### config.mk
export PLATFORM = ihp-sg13g2
export DESIGN_NAME = la_iopocctrl
export DESIGN_NICKNAME = d
export VERILOG_FILES = /design/src/rtl/la_iopoc_pkg.sv /design/src/rtl/la_iopocsync.sv /design/src/rtl/la_iopocctrl.sv
export SDC_FILE = /design/constraint.sdc
export NUM_CORES = 1
export LEC_CHECK = 0
export BUFFER_PORTS_ARGS = -buffer_cell sg13g2_buf_2
export CAP_MARGIN = 40
export CORE_AREA = 17 17 80 83
export CTS_BUF_LIST = sg13g2_buf_4 sg13g2_buf_8
export DETAILED_ROUTE_END_ITERATION = 8
export DIE_AREA = 0 0 97 100
export SYNTH_ARGS = -nofsm -noshare
export SYNTH_HDL_FRONTEND = slang
export SYNTH_HIERARCHICAL = 1
export SYNTH_SLANG_ARGS = --single-unit
### constraint.sdc
create_clock -name clk -period 2.2 [get_ports clk]
set_input_delay 0.33 -clock clk [delete_from_list [all_inputs] [get_ports clk]]
set_output_delay 0.33 -clock clk [all_outputs]
set_load 0.005 [all_outputs]
### src/rtl/la_iopoc_pkg.sv
// -----------------------------------------------------------------------------
// la_iopoc_pkg
// Shared definitions for the IO ring power-on-control sequencer:
//   - state_t       : sequencer states
//   - PDN/HOLD/IE/OE: bit positions inside the io-ring control word
//   - CTRL_*        : 4-bit control word {oe, ie, hold, pdn} driven in each state
//   - ctrl_word()   : state -> control word lookup
// -----------------------------------------------------------------------------
package la_iopoc_pkg;

    typedef enum logic [2:0] {
        ST_OFF    = 3'd0,
        ST_SETTLE = 3'd1,
        ST_UNHOLD = 3'd2,
        ST_ON     = 3'd3,
        ST_DRAIN  = 3'd4
    } state_t;

    localparam int PDN  = 0;
    localparam int HOLD = 1;
    localparam int IE   = 2;
    localparam int OE   = 3;

    // {oe, ie, hold, pdn}
    localparam logic [3:0] CTRL_OFF    = 4'b0011;
    localparam logic [3:0] CTRL_SETTLE = 4'b0010;
    localparam logic [3:0] CTRL_UNHOLD = 4'b0100;
    localparam logic [3:0] CTRL_ON     = 4'b1100;
    localparam logic [3:0] CTRL_DRAIN  = 4'b0110;

    function automatic logic [3:0] ctrl_word(input state_t s);
        case (s)
            ST_OFF:    return CTRL_OFF;
            ST_SETTLE: return CTRL_SETTLE;
            ST_UNHOLD: return CTRL_UNHOLD;
            ST_ON:     return CTRL_ON;
            ST_DRAIN:  return CTRL_DRAIN;
            default:   return CTRL_OFF;
        endcase
    endfunction

endpackage

### src/rtl/la_iopocsync.sv
// -----------------------------------------------------------------------------
// la_iopocsync
// Parameterised 2-flop synchronizer with synchronous active-high reset.
// Flops reset to 0 so every synchronised request reads as inactive after reset.
// Ports:
//   clk   - destination clock
//   reset - synchronous active-high reset
//   d     - asynchronous inputs [W-1:0]
//   q     - synchronised outputs [W-1:0]
// -----------------------------------------------------------------------------
module la_iopocsync #(
    parameter int W = 1
) (
    input  logic         clk,
    input  logic         reset,
    input  logic [W-1:0] d,
    output logic [W-1:0] q
);

    logic [W-1:0] meta;

    always_ff @(posedge clk) begin
        if (reset) begin
            meta <= '0;
            q    <= '0;
        end else begin
            meta <= d;
            q    <= meta;
        end
    end

endmodule

### src/rtl/la_iopocctrl.sv
// -----------------------------------------------------------------------------
// la_iopocctrl
// Power-on sequencer for one IO ring segment. Walks the ring through
// OFF -> SETTLE -> UNHOLD -> ON on power-up and ON -> DRAIN -> OFF on
// power-down so that hold/isolation always brackets output-enable changes.
// Any supply loss outside OFF forces OFF immediately and latches fault,
// which must be acknowledged by sampling en low in OFF.
//
// Optional build macro: LA_IOPOC_SYNC_EN
//   defined   - en, vdd_good, vddio_good pass through 2-flop synchronizers
//               (all response latencies grow by 2 cycles)
//   undefined - inputs are assumed synchronous to clk and used directly
//
// Ports:
//   clk        - always-on sequencer clock
//   reset      - synchronous active-high reset
//   en         - 1 requests power-up, 0 requests orderly power-down
//   vdd_good   - core supply good
//   vddio_good - IO supply good
//   ioring     - control word [0]=pdn [1]=hold [2]=ie [3]=oe, upper bits 0
//   ready      - ring fully on
//   busy       - sequencing in progress (SETTLE, UNHOLD, DRAIN)
//   fault      - sticky supply-loss indication
// -----------------------------------------------------------------------------
module la_iopocctrl
    import la_iopoc_pkg::*;
#(
    parameter int RINGW  = 8,
    parameter int PWRDLY = 16,
    parameter int ISODLY = 4,
    parameter int CW     = 8
) (
    input  logic             clk,
    input  logic             reset,
    input  logic             en,
    input  logic             vdd_good,
    input  logic             vddio_good,
    output logic [RINGW-1:0] ioring,
    output logic             ready,
    output logic             busy,
    output logic             fault
);

    // Elaboration-time parameter checks
    if (RINGW < 4) begin : g_chk_ringw
        $error("la_iopocctrl: RINGW must be >= 4");
    end
    if (PWRDLY < 1 || ISODLY < 1) begin : g_chk_dly
        $error("la_iopocctrl: PWRDLY and ISODLY must be >= 1");
    end
    if (CW < 1 || CW > 31) begin : g_chk_cw
        $error("la_iopocctrl: CW must be in 1..31");
    end else if (PWRDLY > (2**CW) - 1 || ISODLY > (2**CW) - 1) begin : g_chk_cw_range
        $error("la_iopocctrl: CW too narrow for PWRDLY/ISODLY");
    end

    localparam logic [CW-1:0] PWR_LAST = CW'(PWRDLY - 1);
    localparam logic [CW-1:0] ISO_LAST = CW'(ISODLY - 1);
    localparam logic [CW-1:0] CNT_MAX  = '1;

    logic en_s;
    logic vdd_s;
    logic vddio_s;

`ifdef LA_IOPOC_SYNC_EN
    logic [2:0] sync_q;

    la_iopocsync #(
        .W (3)
    ) u_sync (
        .clk   (clk),
        .reset (reset),
        .d     ({en, vdd_good, vddio_good}),
        .q     (sync_q)
    );

    assign en_s    = sync_q[2];
    assign vdd_s   = sync_q[1];
    assign vddio_s = sync_q[0];
`else
    assign en_s    = en;
    assign vdd_s   = vdd_good;
    assign vddio_s = vddio_good;
`endif

    logic pgood;
    assign pgood = vdd_s & vddio_s;

    state_t        state,   state_n;
    logic [CW-1:0] cnt,     cnt_n;
    logic          fault_n;
    logic [3:0]    ctrl;

    // Next-state logic. Supply loss outranks both en and counter expiry.
    always_comb begin
        // NOTE: every variable assigned here gets a default first, so no path
        // leaves one unassigned and no latch is inferred.
        state_n = state;
        fault_n = fault;
        cnt_n   = (cnt == CNT_MAX) ? cnt : cnt + 1'b1;

        if (state != ST_OFF && !pgood) begin
            state_n = ST_OFF;
            cnt_n   = '0;
            fault_n = 1'b1;
        end else begin
            case (state)
                ST_OFF: begin
                    cnt_n = '0;
                    if (!en_s) begin
                        fault_n = 1'b0;          // en low in OFF acknowledges fault
                    end else if (pgood && !fault) begin
                        state_n = ST_SETTLE;
                    end
                end
                ST_SETTLE: begin
                    if (!en_s) begin
                        state_n = ST_OFF;
                        cnt_n   = '0;
                    end else if (cnt == PWR_LAST) begin
                        state_n = ST_UNHOLD;
                        cnt_n   = '0;
                    end
                end
                ST_UNHOLD: begin
                    if (!en_s) begin
                        state_n = ST_DRAIN;
                        cnt_n   = '0;
                    end else if (cnt == ISO_LAST) begin
                        state_n = ST_ON;
                        cnt_n   = '0;
                    end
                end
                ST_ON: begin
                    cnt_n = '0;
                    if (!en_s) begin
                        state_n = ST_DRAIN;
                    end
                end
                ST_DRAIN: begin
                    // Drain always completes so oe stays low ISODLY cycles
                    // before pdn rises, even if en returns mid-drain.
                    if (cnt == ISO_LAST) begin
                        state_n = ST_OFF;
                        cnt_n   = '0;
                    end
                end
                default: begin
                    state_n = ST_OFF;
                    cnt_n   = '0;
                end
            endcase
        end
    end

    // Outputs are flops loaded from the next state, so they change on the
    // same edge as the state register and never glitch.
    always_ff @(posedge clk) begin
        // NOTE: non-blocking assignments keep every flop sampling pre-edge
        // values, independent of statement order.
        if (reset) begin
            state <= ST_OFF;
            cnt   <= '0;
            fault <= 1'b0;
            ctrl  <= CTRL_OFF;
            ready <= 1'b0;
            busy  <= 1'b0;
        end else begin
            state <= state_n;
            cnt   <= cnt_n;
            fault <= fault_n;
            ctrl  <= ctrl_word(state_n);
            ready <= (state_n == ST_ON);
            busy  <= (state_n == ST_SETTLE) || (state_n == ST_UNHOLD) ||
                     (state_n == ST_DRAIN);
        end
    end

    always_comb begin
        ioring       = '0;
        ioring[PDN]  = ctrl[PDN];
        ioring[HOLD] = ctrl[HOLD];
        ioring[IE]   = ctrl[IE];
        ioring[OE]   = ctrl[OE];
    end

endmodule

# Yosys cells after proc, flatten, opt, wreduce, memory -nomap -nowiden
# Index checks and enable logic that the tools add are counted.
[word_totals]
regBits = 18
output_inout_bits = 11
[op_classes]
add_sub_neg = 1
n_eq_ne = 12
muxes = 20
bitwise_logic = 1
n_reduce_logical = 11
[op_table]
columns = ["operator", "n"]
rows = [
  ["$mux 8", 5],
  ["$mux 3", 9],
  ["$pmux 8 s3", 1],
  ["$pmux 4 s4", 1],
  ["$pmux 3 s5", 1],
  ["$eq 3x2->1 const B", 4],
  ["$add 8x1->8 const B", 1],
  ["$eq 8x2->1 const B", 1],
  ["$eq 8x4->1 const B", 1],
  ["$eq 8x8->1 const B", 1],
  ["$eq 3x1->1 const B", 2],
  ["$eq 3x3->1 const B", 2],
  ["$logic_not 3->1", 1],
  ["$mux 1", 3],
  ["$reduce_bool 3->1", 1],
  ["$logic_and 1x1->1", 2],
  ["$logic_not 1->1", 2],
  ["$logic_or 1x1->1", 2],
  ["$ne 2x1->1 const B", 1],
  ["$reduce_and 2->1", 1],
  ["$reduce_bool 2->1", 1],
  ["$reduce_or 2->1", 1],
  ["$and 1x1->1", 1],
]

# Longest topological paths before layout
# Gate-level depths: netlist of the first run.
[logic_depth]
ltp_word = 9
depth_mapped = 7
depth_no_buf = 5

# Least setup slack after synthesis of the first run
# No wires, ideal clock.
[synth_path]
path_kind = "reg2reg"
start = "register cnt[0]"
end = "register cnt[4]"
setup_time_ps = 124
arrival_time_ps = 942
slack_ps = 1134
path_stages_with_launch = 6
synth_period_minus_slack_ps = 1066
path_cell_list = "dfrbpq_1 -> and4_2 -> and3_2 -> nand3_1 -> a21oi_1 -> nor2b_1"
[synth_via]
elab_chain_cells = 5
[synth_rtl]
columns = ["element", "line_no", "source"]
rows = [
  ["start, declared", "la_iopocctrl.sv:90", "logic [CW-1:0] cnt, cnt_n;"],
  ["start signal, assigned", "la_iopocctrl.sv:170", "cnt <= cnt_n;"],
  ["$add 8x1->8 or $eq 8x8->1 (tied branches)", "la_iopocctrl.sv:100", "cnt_n = (cnt == CNT_MAX) ? cnt : cnt + 1'b1;"],
  ["$mux 8", "la_iopocctrl.sv:100", ""],
  ["$mux 8 (on tied branches)", "la_iopocctrl.sv:129, la_iopocctrl.sv:143, la_iopocctrl.sv:120", ""],
  ["$mux 8 (on tied branches)", "la_iopocctrl.sv:126, la_iopocctrl.sv:117", ""],
  ["$pmux 8 s3 (*)", "la_iopocctrl.sv:107", "case (state)"],
]
# Every way passes the cells marked *; elsewhere a longest branch is shown, timed or not.
# A chain may end at the register's enable or synchronous reset.

# Final worst setup path of the first run
[layout_path]
start = "register cnt[2]"
end = "register cnt[4]"
# The elaborated chain is that of the path after synthesis.

==> results.ini, run 1 <==
[run_status]
run_status = finished clean

[cells_and_area]
fin_nets = 133
fin_area_sq_um = 1890
finalNonFillerCells = 128
fin_util = 0.500
n_antenna_cell = 0
syn_to_final_growth_pct = 17.5
drive_gt1_frac = 0.156

[place]
place_area_sq_um = 1800
portBuffers = 11
place_hpwl_um = 2010
place_inst = 121
gp_congestion = 0.471

[sta]
slew_viol_final = 0
rsz0062_at_grt = false
fin_skew_ns = 0.00369
tns_ns = 0
hold_viol_final = 0
period_needed_ns = 1.21
period_share = 0.549
relSlewSlack = 0.910
drv_fanout = 0
fmax_mhz = 828
finalSetupViolations = 0
timing.hold.ws_ns = 0.258
worstMarginPinSlew_ns = 0.227

[flow_run]
maxCapViolations = 0

[die]
initial_core_util = 0.425
ios = 16
fp.coreArea_sq_um = 3770
rows = 16
nWellTaps = 0
die_x_um = 97
die_h_um = 100
dieArea_sq_um = 9700

[power_and_ir_drop]
clock_power_share = 0.259
pwr-share-comb = 0.031
ir_drop_uv = 1740
netSwitchingFraction = 0.144
power.leakage_nw = 121
switchingPower_mw = 0.0893
seq_power_share = 0.710
p_int_mw = 0.533
p_per_area_nw_per_um2 = 330

[critical_path]
crit_fanout = 6
r2r_end = cnt[4]
startpoint = cnt[2]
end_kind = flip-flop
reg2reg_from = cnt[2]
crit_required_ns = 2.26
start_kind = flip-flop
cp.arrival_ns = 1.27
endpoint = cnt[4]
crit_type = flip-flop to flip-flop
rr_worst_depth = 5
reg2reg_setup_slack_ns = 0.99

[logic_synthesis]
syn_inst = 96
yosysWarnings = 3
synth-seq-cells = 18
yosysSeqAreaShare = 0.549
avgSynthCellArea_sq_um = 16.7
synth_cell_types = 28
synth_area_sq_um = 1610

[global_routing]
overflow = 0
grt_usage = 0.0426
grt_pass1_wl_um = 4200
antenna_found_initial = 0
grt_pass1_vias = 684
grt_max_degree = 9

[clock_network]
h-tree-depth = 2
cts_setup_buffers = 0
ctsHoldBuffers = 0
cts_num_sinks = 18
cts_made_buffers = 5
path_clk_slew_ns = 0.04
clock_latency_ns = 0.19
max-clock-path-buffers = 2
cts_tree = done
cts-root-buf = buf_4
cts_resized = 0

[route]
vias = 681
first_pass_iters = 4
drtIter0Drc = 34
ant_nets = 0
wl_per_cell_um = 19.8
totalWireLength_um = 2530
via_per_inst = 5.32
drc = 0

[hold_path]
min_path_type = input pin to flip-flop

-- metrics by stage --
step	setup WS, ns	total power, mW
global placement	0.973	0.464
global route	0.850	0.651
detailed placement	0.930	0.465
finish	0.992	0.622
CTS	0.980	0.628
floorplan	1.13	0.460
-- state kept, by name (all words and copies together) (netlist names) --
register,cells
state,3
busy,1
cnt,8
ctrl,4
fault,1
ready,1
-- worst max-delay path, cell delays in order (launching register included) --
cell and delay (ns):
dfrbpq_1 0.22, and4_2 0.22, and3_2 0.18, nand3_1 0.22
a21oi_1 0.12, nor2b_1 0.11
-- cells in the mapped netlist --
cell,n,area share
a221oi_1,1,0.0090
buf_2,2,0.011
a21oi_1,12,0.068
nor2_1,10,0.045
and3_2,1,0.0079
o21ai_1,4,0.023
a21o_1,1,0.0079
nand4_1,1,0.0068
dfrbpq_1,18,0.55
tielo,1,0.0045
nor3_2,1,0.010
or2_1,3,0.017
nand2b_1,1,0.0056
nor3_1,3,0.017
nor2b_1,5,0.028
inv_1,8,0.027
and3_1,2,0.016
tiehi,1,0.0045
or4_1,1,0.0090
and4_2,1,0.010
nand2_1,3,0.014
nand3_1,2,0.011
a22oi_1,2,0.014
xnor2_1,2,0.018
or4_2,1,0.010
and2_1,2,0.011
xor2_1,3,0.027
buf_1,4,0.018
-- metal layers --
metal	share of wire	global-route usage	vias up	wire, um
Metal2	0.57	0.117	293	1430
Metal4	0.015	0	0	39
Metal5	0	0	-	0
Metal3	0.42	0.0615	13	1060
Metal1	-	-	375	-
-- cell usage in the layout, fill, tap and decap left out, types with 2 or more instances in the layout --
master and n:
buf_2 11, buf_4 5, tielo 4, inv_1 10, tiehi 18, nor2_1 10
nand2_1 3, xnor2_1 2, nor2b_1 5, nor3_1 3, a22oi_1 2, a21oi_1 12
or2_1 3, dfrbpq_1 18, and2_1 2, o21ai_1 4, nand3_1 2, and3_1 2
xor2_1 3
-- power by group through the flow --
stage          combinational (mW)  clock, mW  sequential [mW]
3_5_place_dp               0.0179          0            0.447
4_1_cts                    0.0180      0.169            0.441
3_3_place_gp               0.0176          0            0.447
2_1_floorplan              0.0135          0            0.447
5_1_grt                    0.0220      0.188            0.441
6_report                   0.0190      0.161            0.442
-- cell type report --
class / count / area, sq um
clock buffers: 5 / 72.6
clock inverters: 2 / 10.9
fillers: 235 / 1890
inverters: 8 / 43.5
multi-input cells: 62 / 619
flip-flops and latches: 18 / 882
tie cells: 22 / 160
repair buffers: 11 / 99.8
-- cell families (layout without fill, tap and decap cells) --
group                  Yosys count  count (layout)  synth area share
AND/OR/NAND/NOR                 37              37             0.219
AO/OA/AOI/OAI                   20              20             0.121
flip-flops                      18              18             0.549
buffers and inverters           14              26            0.0565
XOR/XNOR                         5               5            0.0452
other                            2              22           0.00904
-- worst min-delay path by stage --
stage | from | endpoint | slack, ns | depth (start not counted)
floorplan | cnt[7] | cnt[7] | 0.28 | 2
global placement | fault | fault | 0.31 | 2
finish | reset | fault | 0.26 | 2
global route | reset | fault | 0.25 | 2
detailed placement | fault | fault | 0.31 | 2
CTS | reset | fault | 0.25 | 2
Note: power is estimated with default switching activity, not from simulation.
==> run 2: changes to the inputs <==
==> constraint.sdc (replaced) <==
create_clock -name clk -period 1.2 [get_ports clk]
set_input_delay 0.18 -clock clk [delete_from_list [all_inputs] [get_ports clk]]
set_output_delay 0.18 -clock clk [all_outputs]
set_load 0.005 [all_outputs]
==> results.ini, run 2 (synthesized netlist as in run 1, its figures left out) <==
[run_status]
run_status = finished clean  ; unchanged

[power_and_ir_drop]
clock_power_share = 0.255  ; was 0.259
pwr-share-comb = 0.032  ; was 0.031
p_int_mw = 0.978  ; was 0.533 mW
power.leakage_nw = 121  ; about the same
netSwitchingFraction = 0.139  ; was 0.144
switchingPower_mw = 0.158  ; was 0.0893 mW
ir_drop_uv = 4060  ; was 1740 uV
seq_power_share = 0.713  ; was 0.710
p_per_area_nw_per_um2 = 582  ; was 330 nW/um^2

[clock_network]
cts_made_buffers = 5  ; unchanged
cts_tree = done  ; unchanged
h-tree-depth = 2  ; unchanged
ctsHoldBuffers = 0  ; unchanged
clock_latency_ns = 0.18  ; was 0.19 ns
cts_num_sinks = 18  ; unchanged
cts-root-buf = buf_4  ; unchanged
path_clk_slew_ns = 0.04  ; about the same
max-clock-path-buffers = 2  ; unchanged

[global_routing]
grt_pass1_vias = 698  ; was 684
antenna_found_initial = 0  ; unchanged
grt_max_degree = 8  ; was 9
grt_pass1_wl_um = 4440  ; was 4200 um
grt_usage = 0.0449  ; was 0.0426
overflow = 0  ; unchanged

[die]
rows = 16  ; unchanged
fp.coreArea_sq_um = 3770  ; unchanged
die_x_um = 97  ; unchanged
initial_core_util = 0.425  ; unchanged
nWellTaps = 0  ; unchanged
ios = 16  ; unchanged
die_h_um = 100  ; unchanged
dieArea_sq_um = 9700  ; unchanged

[route]
vias = 699  ; was 681
ant_nets = 0  ; unchanged
totalWireLength_um = 2720  ; was 2530 um
dr.max_layer_used = Metal4  ; unchanged
drtIter0Drc = 45  ; was 34
first_pass_iters = 4  ; unchanged
metal4WireLength_um = 114  ; was 39 um
wl_per_cell_um = 20.1  ; was 19.8 um
wl_metal2_um = 1550  ; was 1430 um
metal3_length_um = 1050  ; was 1060 um
via_per_inst = 5.18  ; was 5.32
drc = 0  ; unchanged

[sta]
postLayoutSetupSlackWorst_ns = 0.0915  ; was 0.992 ns
period_share = 0.924  ; was 0.549
hold_viol_final = 0  ; unchanged
relSlewSlack = 0.926  ; was 0.910
worstMarginPinSlew_ns = 0.186  ; was 0.227 ns
fmax_mhz = 902  ; was 828 MHz
drv_fanout = 0  ; unchanged
tns_ns = 0  ; unchanged
period_needed_ns = 1.11  ; was 1.21 ns
finalSetupViolations = 0  ; unchanged
fin_skew_ns = 0.00662  ; was 0.00369 ns
slew_viol_final = 0  ; unchanged
rsz0062_at_grt = false  ; unchanged
timing.hold.ws_ns = 0.114  ; was 0.258 ns

[place]
gp_congestion = 0.471  ; about the same
place_hpwl_um = 2180  ; was 2010 um
pre_cts_slack_ns = 0.0454  ; was 0.930 ns
place_inst = 125  ; was 121
portBuffers = 11  ; unchanged

[cells_and_area]
fin_nets = 140  ; was 133
largest-register = cnt  ; unchanged
syn_to_final_growth_pct = 21.6  ; was 17.5%
layout_common_cells = tiehi (18), dfrbpq_1 (17), a21oi_1 (11), buf_2 (11)  ; was dfrbpq_1 (18), tiehi (18), a21oi_1 (12), buf_2 (11)
largest_register_ffs = 8  ; unchanged
drive_gt1_frac = 0.170  ; was 0.156
finalNonFillerCells = 135  ; was 128
final_common_cell = tiehi
reg.largest.list = cnt: 8 flops, ctrl: 4 flops, state: 3 flops  ; unchanged
n_antenna_cell = 0  ; unchanged
fill_cells = 224  ; was 235

[critical_path]
start_kind = flip-flop  ; unchanged
crit_type = flip-flop to flip-flop  ; unchanged
end_kind = flip-flop  ; unchanged
crit_fanout = 5  ; was 6
crit_required_ns = 1.26  ; was 2.26 ns
cp.arrival_ns = 1.17  ; was 1.27 ns

[flow_run]
maxCapViolations = 0  ; unchanged

[hold_path]
min_path_type = input pin to flip-flop  ; unchanged

run 2: changes by cell type in the layout (fill, tap and decap cells not counted):
cell and delta:
buf_1 +6, dfrbpq_2 +1, a21oi_2 +1, dfrbpq_1 -1, a21oi_1 -1, buf_4 +1
run 2: worst max-delay path, stage by stage, from the launching register on:
cell      delay [ns]
dfrbpq_1        0.22
and4_2          0.22
and3_2          0.18
nand3_1         0.09
buf_4           0.10
a21oi_1         0.08
nor2b_1         0.10
run 2: worst paths after layout:
kind | slack [ns] | to | start | cells past startpoint
hold reg to reg | 0.31 | cnt[0] | cnt[0] | 1
hold / removal | 0.11 | fault | reset | 2
setup / recovery | 0.09 | cnt[4] | cnt[1] | 6
setup reg to reg | 0.09 | cnt[4] | cnt[1] | 6
run 2: per-layer routing:
metal,up-vias,global-route usage
Metal5,-,0
Metal4,0,0.00160
Metal3,14,0.0573
Metal2,296,0.133
Metal1,389,-
run 2: what timing repair did:
action / in CTS / in global routing
endpoints found under the hold margin: 0 / 0
setup endpoints to repair: 0 / 7
setup buffers: 0 / 3
gates resized for setup: 0 / 2
run 2: layout make-up:
type / instances / area, sq um / share of cell area
flip-flops and latches: 18 / 884 / 0.453
repair buffers: 18 / 158 / 0.0809
inverters: 8 / 43.5 / 0.0223
multi-input cells: 62 / 624 / 0.320
clock inverters: 2 / 10.9 / 0.00558
tie cells: 22 / 160 / 0.0818
clock buffers: 5 / 72.6 / 0.0372
run 2: stage by stage:
stage                     total power, mW  area, sq um  utilization
after floorplan                     0.844         1750            -
after global placement              0.853         1830        0.486
after detailed placement            0.854         1830        0.486
after CTS                            1.15         1920        0.508
after global routing                 1.18         1950        0.517
final                                1.14         1950        0.517
run 2: power by group through the flow:
| stage | Sequential [mW] | Clock [mW] | Combinational [mW] |
|---|---|---|---|
| 2_1_floorplan | 0.819 | 0 | 0.0247 |
| 3_3_place_gp | 0.819 | 0 | 0.0340 |
| 3_5_place_dp | 0.819 | 0 | 0.0352 |
| 4_1_cts | 0.810 | 0.300 | 0.0353 |
| 5_1_grt | 0.810 | 0.327 | 0.0424 |
| 6_report | 0.811 | 0.290 | 0.0368 |
==> run 3: changes to the inputs <==
--- a/config.mk
+++ b/config.mk
@@ -8,10 +8,8 @@
 export BUFFER_PORTS_ARGS = -buffer_cell sg13g2_buf_2
 export CAP_MARGIN = 40
 export CORE_AREA = 17 17 80 83
-export CTS_BUF_LIST = sg13g2_buf_4 sg13g2_buf_8
 export DETAILED_ROUTE_END_ITERATION = 8
 export DIE_AREA = 0 0 97 100
 export SYNTH_ARGS = -nofsm -noshare
 export SYNTH_HDL_FRONTEND = slang
-export SYNTH_HIERARCHICAL = 1
 export SYNTH_SLANG_ARGS = --single-unit
==> results.ini, run 3 <==
[run_status]
run_status = finished clean  ; unchanged

[route]
vias = 704  ; was 699
totalWireLength_um = 2690  ; was 2720 um
wl_per_cell_um = 20.2  ; was 20.1 um
drc = 0  ; unchanged
drtIter0Drc = 25  ; was 45
first_pass_iters = 4  ; unchanged
via_per_inst = 5.29  ; was 5.18
ant_nets = 0  ; unchanged

[logic_synthesis]
synthTopCellsByCount = dfrbpq_1 (18), a21oi_1 (12), nor2_1 (10)  ; unchanged
synth_top_cell_by_area = dfrbpq_1  ; unchanged
synth.most_common_cell = dfrbpq_1  ; unchanged
avgSynthCellArea_sq_um = 16.7  ; unchanged
netlist.area_leader.share = 0.549  ; unchanged
yosysWarnings = 1  ; was 3
synth_area_sq_um = 1610  ; unchanged
syn_inst = 96  ; unchanged
yosys-top-cells-area = dfrbpq_1 (55%), a21oi_1 (6.8%), nor2_1 (4.5%)  ; unchanged
synth_flop_cell = dfrbpq_1  ; unchanged
synth-seq-cells = 18  ; unchanged
synth_cell_types = 28  ; unchanged
yosysSeqAreaShare = 0.549  ; unchanged

[cells_and_area]
layout_common_cells = tiehi (18), buf_2 (16), dfrbpq_1 (14), a21oi_1 (12)  ; was tiehi (18), dfrbpq_1 (17), a21oi_1 (11), buf_2 (11)
fin_area_sq_um = 1910  ; was 1950 sq um
fin_nets = 138  ; was 140
n_antenna_cell = 0  ; unchanged
reg.largest.list = cnt: 8 flops, ctrl: 4 flops, state: 3 flops  ; unchanged
largest_register_ffs = 8  ; unchanged
final_common_cell = tiehi  ; unchanged
drive_gt1_frac = 0.188  ; was 0.170
largest-register = cnt  ; unchanged
syn_to_final_growth_pct = 19.0  ; was 21.6%

[power_and_ir_drop]
p_per_area_nw_per_um2 = 555  ; was 582 nW/um^2
ir_drop_uv = 2820  ; was 4060 uV
power_mw = 1.06  ; was 1.14 mW
power.leakage_nw = 123  ; was 121 nW

[sta]
fmax_mhz = 873  ; was 902 MHz
worstMarginPinSlew_ns = 0.186  ; about the same
rsz0062_at_grt = true  ; was false
relSlewSlack = 0.926  ; about the same
slew_viol_final = 0  ; unchanged
finalSetupViolations = 0  ; unchanged
hold_viol_final = 0  ; unchanged
fin_skew_ns = 0.0116  ; was 0.00662 ns
period_needed_ns = 1.15  ; was 1.11 ns
tns_ns = 0  ; unchanged
period_share = 0.954  ; was 0.924
drv_fanout = 0  ; unchanged

[clock_network]
cts_num_sinks = 18  ; unchanged
cts_made_buffers = 5  ; unchanged
max-clock-path-buffers = 2  ; unchanged
h-tree-depth = 2  ; unchanged
ctsHoldBuffers = 0  ; unchanged
cts-root-buf = buf_2  ; was buf_4
path_clk_slew_ns = 0.06  ; was 0.04 ns
clock_latency_ns = 0.19  ; was 0.18 ns
cts_tree = done  ; unchanged

[die]
initial_core_util = 0.425  ; unchanged
fp.coreArea_sq_um = 3770  ; unchanged
rows = 16  ; unchanged
ios = 16  ; unchanged
die_x_um = 97  ; unchanged
dieArea_sq_um = 9700  ; unchanged
nWellTaps = 0  ; unchanged
die_h_um = 100  ; unchanged

[global_routing]
grt_pass1_vias = 701  ; was 698
overflow = 0  ; unchanged
grt_pass1_wl_um = 4380  ; was 4440 um
antenna_found_initial = 0  ; unchanged
grt_usage = 0.0444  ; was 0.0449
grt_max_degree = 8  ; unchanged

[place]
place_area_sq_um = 1830  ; unchanged
portBuffers = 11  ; unchanged
gp_congestion = 0.471  ; unchanged
place_hpwl_um = 2180  ; unchanged

[critical_path]
crit_type = flip-flop to flip-flop  ; unchanged
crit_fanout = 4  ; was 5
start_kind = flip-flop  ; unchanged
crit_chain = or4_1, or4_2, a21oi_1, a21o_1  ; was and4_2, and3_2, nand3_1, buf_4, a21oi_1, nor2b_1
cp.arrival_ns = 1.22  ; was 1.17 ns
slowest_stage = or4_2  ; was dfrbpq_1
end_kind = flip-flop  ; unchanged
crit_required_ns = 1.27  ; was 1.26 ns
cpPeakStageDelay_ns = 0.26  ; was 0.22 ns

[flow_run]
maxCapViolations = 0  ; unchanged

[hold_path]
min_path_type = input pin to flip-flop  ; unchanged

## run 3: cell counts after synthesis
No cell type changed its count.
## run 3: timing repair
item	in CTS	in global routing
gates resized for setup	0	4
setup endpoints to repair	0	7
setup buffers	0	1
## run 3: power by group
part / switching [mW] / internal, mW
Clock: 0.129 / 0.0877
Combinational: 0.0242 / 0.0127
Sequential: 0.00257 / 0.804
## run 3: worst paths after layout
check	from	to	slack, ns	cells after the start
setup reg to reg	cnt[4]	ctrl[0]	0.05	4
setup / recovery	cnt[4]	ctrl[0]	0.05	4
hold / removal	reset	fault	0.10	2
hold reg to reg	cnt[0]	cnt[0]	0.32	1
## run 3: kinds of logic (layout without fill, tap and decap cells)
logic type | Yosys count | in the layout | synth area share
XOR/XNOR | 5 | 5 | 0.0452
AND/OR/NAND/NOR | 37 | 37 | 0.219
other | 2 | 22 | 0.00904
AO/OA/AOI/OAI | 20 | 20 | 0.121
buffers and inverters | 14 | 31 | 0.0565
flip-flops | 18 | 18 | 0.549
## run 3: metal layers
| layer | vias to the layer above | wire length [um] | share of wire | track usage |
|---|---|---|---|---|
| Metal1 | 382 | - | - | - |
| Metal2 | 306 | 1530 | 0.57 | 0.128 |
| Metal3 | 16 | 1070 | 0.40 | 0.0585 |
| Metal4 | 0 | 91 | 0.034 | 0.00160 |
| Metal5 | - | 0 | 0 | 0 |
## run 3: metrics by stage
step | hold slack [ns] | instances | worst slack [ns] | utilization
floorplan | 0.233 | 116 | 0.134 | -
global placement | 0.302 | 125 | 0.0654 | 0.486
detailed placement | 0.308 | 125 | 0.0454 | 0.486
CTS | 0.0939 | 132 | 0.0244 | 0.500
global route | 0.0893 | 133 | -0.00138 | 0.506
finish | 0.104 | 133 | 0.0547 | 0.506
## run 3: final cells by class
class,count,area [sq um]
Clock inverter,2,10.9
Timing Repair Buffer,16,143
Multi-Input combinational cell,62,619
Tie cell,22,160
Sequential cell,18,889
Inverter,8,43.5
Clock buffer,5,45.4
Fill cell,225,1860
## run 3: worst max-delay path, delay by kind of cell, from the launching register on
family | cells | cell delay [ns]
and+or+nand+nor | 2 | 0.49
AOI/OAI and AO/OA | 2 | 0.33
DFF | 1 | 0.21
